**config.mk**
```make
export PLATFORM = ihp-sg13g2
export DESIGN_NAME = hadd_serial_ctrl
export DESIGN_NICKNAME = d
export VERILOG_FILES = /design/src/rtl/hadd_serial_ctrl.sv
export SDC_FILE = /design/constraint.sdc
export NUM_CORES = 1
export LEC_CHECK = 0
export BUFFER_PORTS_ARGS = -buffer_cell sg13g2_buf_2
export CORE_UTILIZATION = 51
export CTS_BUF_LIST = sg13g2_buf_4 sg13g2_buf_8
export DETAILED_ROUTE_END_ITERATION = 16
export GPL_ROUTABILITY_DRIVEN = 0
export MAX_ROUTING_LAYER = Metal4
export PLACE_DENSITY = 0.77
export SLEW_MARGIN = 0
export SYNTH_ARGS = -nofsm -noshare
export SYNTH_HDL_FRONTEND = slang
export SYNTH_SLANG_ARGS = --single-unit
```
**constraint.sdc**
```tcl
create_clock -name clk -period 2.17 [get_ports clk]
set_clock_uncertainty 0.1 [all_clocks]
set_input_delay 0.434 -clock clk [delete_from_list [all_inputs] [get_ports clk]]
set_output_delay 0.434 -clock clk [all_outputs]
set_load 0.01 [all_outputs]
```
**src/rtl/hadd_serial_ctrl.sv**
```systemverilog
// Bit-serial adder: one shared half-adder pair plus a registered carry adds two
// WIDTH-bit operands one bit per clock. Optional carry-in port: HADD_SERIAL_CIN_EN.

module hadd (
  input  logic i_a,
  input  logic i_b,
  output logic o_s,
  output logic o_c
);
  assign o_s = i_a ^ i_b;
  assign o_c = i_a & i_b;
endmodule

module hadd_serial_ctrl #(
  parameter int WIDTH = 8
) (
  input  logic             clk,
  input  logic             rst_n,
  input  logic             start,
  input  logic [WIDTH-1:0] a,
  input  logic [WIDTH-1:0] b,
`ifdef HADD_SERIAL_CIN_EN
  input  logic             cin,
`endif
  output logic             busy,
  output logic             done,
  output logic [WIDTH-1:0] sum,
  output logic             cout
);

  localparam int CNT_W = $clog2(WIDTH);

  localparam logic [1:0] S_IDLE = 2'd0;
  localparam logic [1:0] S_RUN  = 2'd1;
  localparam logic [1:0] S_DONE = 2'd2;

  logic [1:0]       r_state;
  logic [WIDTH-1:0] r_opa;
  logic [WIDTH-1:0] r_opb;
  logic [WIDTH-1:0] r_acc;
  logic             r_carry;
  logic [CNT_W-1:0] r_cnt;
  logic [WIDTH-1:0] r_sum;
  logic             r_cout;

  logic             w_s1;
  logic             w_c1;
  logic             w_s;
  logic             w_c2;
  logic             w_carry_next;
  logic [WIDTH-1:0] w_acc_next;
  logic             w_last;
  logic             w_cin;

`ifdef HADD_SERIAL_CIN_EN
  assign w_cin = cin;
`else
  assign w_cin = 1'b0;
`endif

  // Two half adders chained into a full adder; the OR of their carries feeds r_carry.
  hadd u_hadd0 (.i_a(r_opa[0]), .i_b(r_opb[0]), .o_s(w_s1), .o_c(w_c1));
  hadd u_hadd1 (.i_a(w_s1),     .i_b(r_carry),  .o_s(w_s),  .o_c(w_c2));

  assign w_carry_next = w_c1 | w_c2;
  assign w_acc_next   = {w_s, r_acc[WIDTH-1:1]};
  assign w_last       = (r_cnt == CNT_W'(WIDTH - 1));

  // NOTE: all state below uses non-blocking assignments so every register
  // samples the pre-edge values of the others, matching the hardware.
  always_ff @(posedge clk or negedge rst_n) begin
    if (!rst_n) begin
      r_state <= S_IDLE;
      r_opa   <= '0;
      r_opb   <= '0;
      r_acc   <= '0;
      r_carry <= 1'b0;
      r_cnt   <= '0;
      r_sum   <= '0;
      r_cout  <= 1'b0;
    end else begin
      case (r_state)
        S_IDLE, S_DONE: begin
          if (start) begin
            r_opa   <= a;
            r_opb   <= b;
            r_cnt   <= '0;
            r_carry <= w_cin;
            r_state <= S_RUN;
          end else begin
            r_state <= S_IDLE;
          end
        end
        S_RUN: begin
          r_opa   <= r_opa >> 1;
          r_opb   <= r_opb >> 1;
          r_acc   <= w_acc_next;
          r_carry <= w_carry_next;
          r_cnt   <= r_cnt + 1'b1;
          // The last bit is folded in on the same edge that publishes the result.
          if (w_last) begin
            r_state <= S_DONE;
            r_sum   <= w_acc_next;
            r_cout  <= w_carry_next;
          end
        end
        default: r_state <= S_IDLE;
      endcase
    end
  end

  assign busy = (r_state == S_RUN);
  assign done = (r_state == S_DONE);
  assign sum  = r_sum;
  assign cout = r_cout;

endmodule

```
==> impl_metrics.env, run 1 <==
export IMPL_status="completed"
export IMPL_cts_root_buffer="buf_4"
export IMPL_synth_warnings=1
export IMPL_grt_pass1_wl_um=7230
export IMPL_cts_tree="built"
export IMPL_period_needed_ps=1440
export IMPL_io_pins=30
export IMPL_synth_nets=138
export IMPL_setup_violations_final=0
export IMPL_cts_buffer_depth=2
export IMPL_max_stage_delay_ps=220
export IMPL_synth_seq_cells=38
export IMPL_n_antenna_cell=0
export IMPL_start_util=0.530
export IMPL_grt_max_degree=9
export IMPL_finalNetCount=183
export IMPL_tap_cells=0
export IMPL_worst_slew_pin_slew_ps=223
export IMPL_path_clk_slew_ps=40
export IMPL_cts_buffers_inserted=9
export IMPL_fp_dieH_um=113
export IMPL_p_int_uw=1990
export IMPL_drt_iter0_drc=43
export IMPL_cp_start_kind="flip-flop"
export IMPL_min_path_type="reg -> reg"
export IMPL_power_frac_seq=0.593
export IMPL_drt_wl_total_um=4450
export IMPL_drcViolationCount=0
export IMPL_antenna_found_initial=0
export IMPL_synth_ff_type="dfrbpq_1"
export IMPL_arrival_ps=910
export IMPL_peakVddDrop_mv=3.68
export IMPL_cts_resized=0
export IMPL_hpwl_um=3510
export IMPL_htree_levels=3
export IMPL_rr_worst_depth=5
export IMPL_comb_power_share=0.287
export IMPL_synth_area_leader_cell="dfrbpq_1"
export IMPL_grt_pass1_vias=1146
export IMPL_switching_share=0.215
export IMPL_via_count=1000
export IMPL_wl_per_cell_um=27.1
export IMPL_io_buffers=29
export IMPL_fp_coreArea_mm2=0.00588
export IMPL_crit_required_ps=1640
export IMPL_synth_area_leaders="dfrbpq_1 60%, mux2_1 20%, mux2_2 6.4%, o21ai_1 2.0%, buf_16 1.5%"
export IMPL_synth_common_cells="38 x dfrbpq_1, 35 x mux2_1, 10 x mux2_2"
export IMPL_place_ws_ps=787
export IMPL_rsz0062_at_grt="no"
export IMPL_ant_nets=0
export IMPL_end_kind="output pin"
export IMPL_layout_drive_gt1_share=0.323
export IMPL_pwr_density_cell_mw_per_mm2=729
export IMPL_finalCritPeriodShare=0.664
export IMPL_dieArea_mm2=0.0128
export IMPL_drt_first_pass_iters=4
export IMPL_fin_ws_ps=729
export IMPL_clock_latency_ps=220
export IMPL_clkSinkCount=38
export IMPL_grt_usage=0.0737
export IMPL_synthToLayoutAreaGrowth_pct=11.7
export IMPL_crit_slowest_cell="dfrbpq_1"
export IMPL_gr_total_overflow=0
export IMPL_rows=20
export IMPL_cts_setup_buffers=0
export IMPL_avgSynthCellArea_um2=26.2
export IMPL_leakagePower_uw=0.173
export IMPL_hold_buffers=0
export IMPL_tns_ps=0
export IMPL_critical_path_max_fanout=6
export IMPL_max_freq_ghz=0.694
export IMPL_synth_cells=119
export IMPL_final_hold_viol_count=0
export IMPL_drv_fanout=0
export IMPL_pwr_share_clk=0.120
export IMPL_slew_violations=0
export IMPL_path_class="reg -> out"
export IMPL_total_power_uw=2540
export IMPL_crit_chain="nand2b_2 -> buf_1 -> inv_2 -> buf_2"
export IMPL_slew_headroom=0.911
export IMPL_yosysSeqAreaShare=0.598
export IMPL_final_util=0.592
export IMPL_syn_area_mm2=0.00311
export IMPL_p_switching_uw=545
export IMPL_maxCapViolations=0
export IMPL_hold_depth=1
export IMPL_die_w_um=113
export IMPL_post_synth_top_count_cell="dfrbpq_1"
export IMPL_viasPerCell=6.10
export IMPL_synth_top_cell_area_share=0.598
export IMPL_ys_types=20
[routing by layer]
metal   up-vias  wire length, um  track usage
Metal4        0               21            0
Metal1      542                -            -
Metal2      456             2520        0.144
Metal5        -                0            -
Metal3        2             1900       0.0765
[state kept, by name, indices dropped and copies added (netlist names)]
signal   count
r_opa        8
r_opb        8
sum          8
r_acc        7
r_cnt        3
r_state      2
cout         1
r_carry      1
[worst paths after layout]
| path | startpoint | endpoint | slack, ps |
|---|---|---|---|
| worst min-delay path | r_cnt[1]$_DFFE_PN0P_ | r_cnt[1]$_DFFE_PN0P_ | 200 |
| min in group asynchronous | rst_n | r_acc[3]$_DFFE_PN0P_ | 360 |
| worst min register to register | r_cnt[1]$_DFFE_PN0P_ | r_cnt[1]$_DFFE_PN0P_ | 200 |
| worst max register to register | r_state[1]$_DFFE_PN0P_ | r_cnt[2]$_DFFE_PN0P_ | 960 |
| worst max-delay path | r_state[0]$_DFFE_PN0P_ | busy | 730 |
| max in group asynchronous | rst_n | r_opa[0]$_DFFE_PN0P_ | 1150 |
[critical path: cells and delay by family, from the launching register on]
family | cells | cell delay, ps
buf+inv | 3 | 350
flops | 1 | 220
simple gates | 1 | 120
[cell usage in the layout (no fill, tap or decap)]
| master | instances |
|---|---|
| or2_1 | 1 |
| xnor2_1 | 2 |
| dfrbpq_1 | 38 |
| nor2b_1 | 2 |
| buf_4 | 9 |
| buf_2 | 30 |
| mux2_1 | 35 |
| a21o_1 | 3 |
| inv_2 | 1 |
| buf_1 | 10 |
| nor3_1 | 1 |
| inv_1 | 4 |
| nand3_1 | 5 |
| nand2b_2 | 2 |
| mux2_2 | 10 |
| o21ai_1 | 7 |
| nand2_1 | 1 |
| inv_4 | 1 |
| a21oi_1 | 2 |
[through the flow]
stage                     area [um2]  hold slack [ps]  cells
after global placement          3340              178    153
after CTS                       3480              204    164
final                           3480              201    164
after global routing            3480              232    164
after floorplan                 3110              166    119
after detailed placement        3340              193    153
[layout make-up]
class,count,area [um2]
fill,291,2400
multi-input combinational,71,1100
inverter,4,29.0
timing repair buffer,40,345
clock buffer,9,131
sequential,38,1860
clock inverter,2,10.9
[power by group through the flow]
stage,clock (uW),sequential [uW],combinational [uW]
6_report,306,1500,727
5_1_grt,346,1530,788
4_1_cts,316,1510,736
3_5_place_dp,0,1520,732
3_3_place_gp,0,1500,702
2_1_floorplan,0,1490,601
[cells by family (layout without fill, tap and decap cells)]
kind of cell	after synthesis	in the layout	share of synthesized area
AND/OR/NAND/NOR	12	12	0.0379
multiplexers	45	45	0.268
XOR/XNOR	2	2	0.00932
buffers and inverters	10	55	0.0484
AO/OA/AOI/OAI	12	12	0.0385
flip-flops	38	38	0.598
Note: power is estimated with default switching activity, not from simulation.
==> run 2, diff against run 1 <==
==> constraint.sdc (replaced) <==
create_clock -name clk -period 1.5 [get_ports clk]
set_clock_uncertainty 0.1 [all_clocks]
set_input_delay 0.3 -clock clk [delete_from_list [all_inputs] [get_ports clk]]
set_output_delay 0.3 -clock clk [all_outputs]
set_load 0.01 [all_outputs]
==> impl_metrics.env, run 2 (synthesized netlist as in run 1, its figures left out) <==
export IMPL_gr_total_overflow=0
export IMPL_clock_latency_ps=210
export IMPL_fin_ws_ps=381
export IMPL_ant_nets=0
export IMPL_clkSinkCount=38
export IMPL_leakagePower_uw=0.168
export IMPL_cp_start_kind="flip-flop"
export IMPL_rsz0062_at_grt="no"
export IMPL_critical_path_max_fanout=6
export IMPL_wl_per_cell_um=25.9
export IMPL_place_ws_ps=333
export IMPL_crit_required_ps=1500
export IMPL_tns_ps=0
export IMPL_rr_worst_depth=5
export IMPL_grt_max_degree=9
export IMPL_path_class="reg -> reg"
export IMPL_synthToLayoutAreaGrowth_pct=12.6
export IMPL_final_common_cell="dfrbpq_1"
export IMPL_dieArea_mm2=0.0128
export IMPL_die_w_um=113
export IMPL_end_kind="flip-flop"
export IMPL_cts_tree="built"
export IMPL_max_stage_delay_ps=190
export IMPL_tap_cells=0
export IMPL_comb_power_share=0.286
export IMPL_antenna_found_initial=0
export IMPL_multiInputGateArea_mm2=0.00110
export IMPL_drt_wl_total_um=4320
export IMPL_slew_violations=0
export IMPL_hpwl_um=3270
export IMPL_maxCapViolations=0
export IMPL_total_power_uw=3660
export IMPL_status="completed"
export IMPL_p_switching_uw=773
export IMPL_hold_buffers=0
export IMPL_drv_fanout=0
export IMPL_final_hold_viol_count=0
export IMPL_layout_drive_gt1_share=0.335
export IMPL_grt_pass1_wl_um=7010
export IMPL_drt_iter0_drc=62
export IMPL_finalNetCount=186
export IMPL_slew_headroom=0.918
export IMPL_fp_dieH_um=113
export IMPL_worstHoldEndpoint="r_opb[7]$_DFFE_PN0P_"
export IMPL_switching_share=0.211
export IMPL_crit_slowest_cell="mux2_2"
export IMPL_fin_cells=167
export IMPL_io_buffers=29
export IMPL_start_util=0.530
export IMPL_finalCritPeriodShare=0.746
export IMPL_rrSetupSlack_ps=380
export IMPL_fp_coreArea_mm2=0.00588
export IMPL_placed_cells=156
export IMPL_period_needed_ps=1120
export IMPL_crit_chain="nand2b_2 -> buf_1 -> buf_1 -> mux2_2 -> a21o_1"
export IMPL_p_int_uw=2890
export IMPL_worst_slew_pin_slew_ps=206
export IMPL_grt_pass1_vias=1104
export IMPL_rows=20
export IMPL_hp_start="b[7]"
export IMPL_cp_num_buf_inv=2
export IMPL_via_count=990
export IMPL_cts_root_buffer="buf_4"
export IMPL_timing_rr_end="r_cnt[2]$_DFFE_PN0P_"
export IMPL_arrival_ps=1120
export IMPL_path_clk_slew_ps=40
export IMPL_pwr_share_clk=0.121
export IMPL_path_delay_family="buffers and inverters"
export IMPL_power_frac_seq=0.593
export IMPL_htree_levels=3
export IMPL_cp_common_cell="buf_1"
export IMPL_final_cell_mix="38 x dfrbpq_1, 35 x mux2_1, 33 x buf_2, 10 x mux2_2, 10 x buf_1"
export IMPL_cts_buffer_depth=2
export IMPL_nFillCells=309
export IMPL_max_freq_ghz=0.894
export IMPL_n_antenna_cell=0
export IMPL_pwr_density_cell_mw_per_mm2=1050
export IMPL_drcViolationCount=0
export IMPL_hold_depth=3
export IMPL_r2r_start="r_state[1]$_DFFE_PN0P_"
export IMPL_cts_resized=0
export IMPL_cts_buffers_inserted=9
export IMPL_cts_setup_buffers=0
export IMPL_drt_first_pass_iters=2
export IMPL_min_path_type="in -> reg"
export IMPL_grt_usage=0.0698
export IMPL_final_util=0.596
export IMPL_viasPerCell=5.93
export IMPL_regArea_mm2=0.00186
export IMPL_setup_violations_final=0
export IMPL_io_pins=30
export IMPL_peakVddDrop_mv=16.0
==> run 2: cell types whose count changed in the layout (fill, tap and decap cells not counted), sizes merged <==
cell  previous run  this run
buf             49        52
==> run 2: final cells by class <==
| class | count | area share |
|---|---|---|
| clock buffers | 9 | 0.0373 |
| clock inverters | 2 | 0.00311 |
| inverters | 4 | 0.00828 |
| multi-input cells | 71 | 0.314 |
| flip-flops and latches | 38 | 0.531 |
| repair buffers | 43 | 0.106 |
==> run 2: layer usage <==
| layer | vias to the layer above | global-route usage | wire length, um |
|---|---|---|---|
| Metal1 | 547 | - | - |
| Metal4 | 0 | 0 | 18 |
| Metal5 | - | - | 0 |
| Metal2 | 438 | 0.129 | 2450 |
| Metal3 | 5 | 0.0774 | 1850 |
==> run 2: worst max-delay path by stage <==
stage | startpoint | end | slack (ps) | cells past startpoint
global route | r_cnt[0]$_DFFE_PN0P_ | sum[2]$_DFFE_PN0P_ | 310 | 4
finish | r_state[1]$_DFFE_PN0P_ | r_cnt[2]$_DFFE_PN0P_ | 380 | 5
detailed placement | start | r_opb[6]$_DFFE_PN0P_ | 330 | 5
global placement | start | r_opb[6]$_DFFE_PN0P_ | 360 | 5
CTS | r_state[0]$_DFFE_PN0P_ | busy | 360 | 3
floorplan | start | r_opa[5]$_DFFE_PN0P_ | 530 | 3
==> run 2: power groups by stage <==
| stage | combinational (uW) | clock (uW) | sequential, uW |
|---|---|---|---|
| floorplan | 869 | 0 | 2160 |
| global placement | 1030 | 0 | 2180 |
| detailed placement | 1060 | 0 | 2200 |
| CTS | 1060 | 457 | 2180 |
| global route | 1150 | 490 | 2220 |
| finish | 1050 | 442 | 2170 |
==> run 2: per-stage QoR <==
stage	hold WS (ps)	area (um2)
global placement	176	3360
global route	167	3510
detailed placement	184	3360
floorplan	166	3110
CTS	159	3510
finish	164	3510
==> run 2: tightest hold or removal path: stages <==
cell     delay, ps
buf_2           60
inv_1           30
o21ai_1         60
==> run 3, diff against run 2 <==
--- a/config.mk
+++ b/config.mk
@@ -5,6 +5,7 @@
 export SDC_FILE = /design/constraint.sdc
 export NUM_CORES = 1
 export LEC_CHECK = 0
+export ABC_AREA = 1
 export BUFFER_PORTS_ARGS = -buffer_cell sg13g2_buf_2
 export CORE_UTILIZATION = 51
 export CTS_BUF_LIST = sg13g2_buf_4 sg13g2_buf_8
==> constraint.sdc (replaced) <==
create_clock -name clk -period 1.08 [get_ports clk]
set_clock_uncertainty 0.1 [all_clocks]
set_input_delay 0.216 -clock clk [delete_from_list [all_inputs] [get_ports clk]]
set_output_delay 0.216 -clock clk [all_outputs]
set_load 0.01 [all_outputs]
==> impl_metrics.env, run 3 <==
export IMPL_status="completed"
export IMPL_tap_cells=0
export IMPL_worst_slew_pin_slew_ps=211
export IMPL_drcViolationCount=0
export IMPL_cp_start_kind="flip-flop"
export IMPL_path_class="reg -> reg"
export IMPL_synthToLayoutAreaGrowth_pct=21.3
export IMPL_arrival_ps=1010
export IMPL_synth_warnings=1
export IMPL_p_switching_uw=1490
export IMPL_total_power_uw=5490
export IMPL_grt_pass1_wl_um=8060
export IMPL_avgSynthCellArea_um2=15.9
export IMPL_cts_root_buffer="buf_4"
export IMPL_hold_slack_ps=70.6
export IMPL_timing_rr_end="r_opa[1]$_DFFE_PN0P_"
export IMPL_wl_per_cell_um=19.3
export IMPL_synth_area_leaders="dfrbpq_1 59%, nand2_1 8.6%, o21ai_1 8.1%, nand3_1 5.5%, inv_1 4.9%"
export IMPL_power_frac_seq=0.553
export IMPL_syn_area_mm2=0.00314
export IMPL_nFillCells=306
export IMPL_crit_required_ps=1060
export IMPL_ant_nets=0
export IMPL_finalCritPeriodShare=0.950
export IMPL_p_int_uw=4000
export IMPL_rr_worst_depth=7
export IMPL_slew_headroom=0.916
export IMPL_synth_seq_cells=38
export IMPL_htree_levels=3
export IMPL_r2r_start="r_state[0]$_DFFE_PN0P_"
export IMPL_synth_nets=216
export IMPL_maxCapViolations=0
export IMPL_stdcell_area_mm2=0.00381
export IMPL_rows=20
export IMPL_setup_violations_final=0
export IMPL_metal4RoutedLength_um=99
export IMPL_n_antenna_cell=0
export IMPL_slew_violations=0
export IMPL_die_w_um=113
export IMPL_switching_share=0.272
export IMPL_io_pins=30
export IMPL_critical_path_max_fanout=8
export IMPL_clock_latency_ps=220
export IMPL_rsz0062_at_grt="yes"
export IMPL_peakVddDrop_mv=16.4
export IMPL_io_buffers=29
export IMPL_cts_buffer_depth=2
export IMPL_layout_drive_gt1_share=0.230
export IMPL_drt_iter0_drc=110
export IMPL_max_freq_ghz=0.974
export IMPL_synth_top_cell_area_share=0.593
export IMPL_hold_depth=3
export IMPL_grt_pass1_vias=1434
export IMPL_gr_total_overflow=0
export IMPL_synth_ff_type="dfrbpq_1"
export IMPL_clkSinkCount=38
export IMPL_grt_max_degree=9
export IMPL_path_clk_slew_ps=40
export IMPL_cts_tree="built"
export IMPL_fp_coreArea_mm2=0.00588
export IMPL_dpl_cell_area_mm2=0.00357
export IMPL_wl_metal2_um=2810
export IMPL_wl_metal3_um=2050
export IMPL_hp_start="b[7]"
export IMPL_ys_types=14
export IMPL_rrSetupSlack_ps=50
export IMPL_synth_cells=197
export IMPL_yosysSeqAreaShare=0.593
export IMPL_synth_common_cells="38 x dfrbpq_1, 37 x nand2_1, 28 x inv_1, 28 x o21ai_1, 19 x nand3_1"
export IMPL_post_synth_top_count_cell="dfrbpq_1"
export IMPL_comb_power_share=0.336
export IMPL_hold_buffers=0
export IMPL_dieArea_mm2=0.0129
export IMPL_pwr_density_cell_mw_per_mm2=1440
export IMPL_min_path_type="in -> reg"
export IMPL_grt_usage=0.0803
export IMPL_cts_buffers_inserted=9
export IMPL_synth_area_leader_cell="dfrbpq_1"
export IMPL_fin_cells=256
export IMPL_final_cell_mix="37 x nand2_1, 37 x dfrbpq_1, 35 x buf_2, 29 x inv_1, 28 x o21ai_1"
export IMPL_drt_first_pass_iters=4
export IMPL_drt_wl_total_um=4950
export IMPL_pwr_share_clk=0.111
export IMPL_finalNetCount=275
export IMPL_final_hold_viol_count=0
export IMPL_start_util=0.534
export IMPL_viasPerCell=5.39
export IMPL_hpwl_um=3780
export IMPL_period_needed_ps=1030
export IMPL_via_count=1380
export IMPL_leakagePower_uw=0.153
export IMPL_end_kind="flip-flop"
export IMPL_placed_cells=241
export IMPL_antenna_found_initial=0
export IMPL_drv_fanout=0
export IMPL_fp_dieH_um=113
export IMPL_worstHoldEndpoint="r_opb[7]$_DFFE_PN0P_"
-- run 3: what timing repair did --
item	CTS	global route
setup endpoints to repair	1	16
setup buffers	1	3
pin swaps	1	1
gates resized for setup	5	6
-- run 3: how the worst max path moves through the flow --
stage                                      start              endpoint  slack, ps
after global routing      r_state[0]$_DFFE_PN0P_  r_opa[2]$_DFFE_PN0P_        -30
final                     r_state[0]$_DFFE_PN0P_  r_opa[1]$_DFFE_PN0P_         50
after detailed placement                   start  r_opb[5]$_DFFE_PN0P_         60
after global placement                     start  r_opa[2]$_DFFE_PN0P_         70
after floorplan             r_cnt[0]$_DFFE_PN0P_    sum[0]$_DFFE_PN0P_        150
after CTS                 r_state[0]$_DFFE_PN0P_                  busy         20
-- run 3: layout make-up --
class / count / area, um2 / share of cell area
sequential: 38 / 1860 / 0.490
multi-input combinational: 122 / 1030 / 0.270
timing repair buffer: 57 / 615 / 0.162
inverter: 28 / 158 / 0.0415
clock buffer: 9 / 131 / 0.0343
clock inverter: 2 / 10.9 / 0.00286
-- run 3: through the flow --
| stage | setup WS (ps) | setup TNS [ps] | utilization |
|---|---|---|---|
| global placement | 69.7 | 0 | 0.607 |
| detailed placement | 55.8 | 0 | 0.607 |
| finish | 53.8 | 0 | 0.648 |
| floorplan | 148 | 0 | - |
| CTS | 19.6 | 0 | 0.637 |
| global route | -31.0 | -152 | 0.648 |
-- run 3: worst max-delay path: stages (launching register included) --
cell and delay, ps:
dfrbpq_2 210, buf_8 80, nand2_2 80, nand2_1 70
buf_2 140, buf_8 100, nand3_1 70, o21ai_1 50
-- run 3: power by group through the flow --
stage	clock [uW]	sequential, uW	combinational (uW)
6_report	608	3030	1850
5_1_grt	681	3080	2110
4_1_cts	624	3040	1750
3_5_place_dp	0	3060	1670
3_3_place_gp	0	3040	1640
2_1_floorplan	0	3060	1090
-- run 3: kinds of logic after synthesis --
kind of cell           after synthesis  synth area share
flip-flops                          38             0.593
AO/OA/AOI/OAI                       37             0.107
AND/OR/NAND/NOR                     85             0.220
buffers and inverters               37            0.0803
-- run 3: layer usage --
layer	share of wire	GRT usage	vias to the layer above
Metal3	0.41	0.0871	23
Metal2	0.57	0.152	583
Metal1	-	-	774
Metal4	0.020	0	0
Metal5	0	-	-
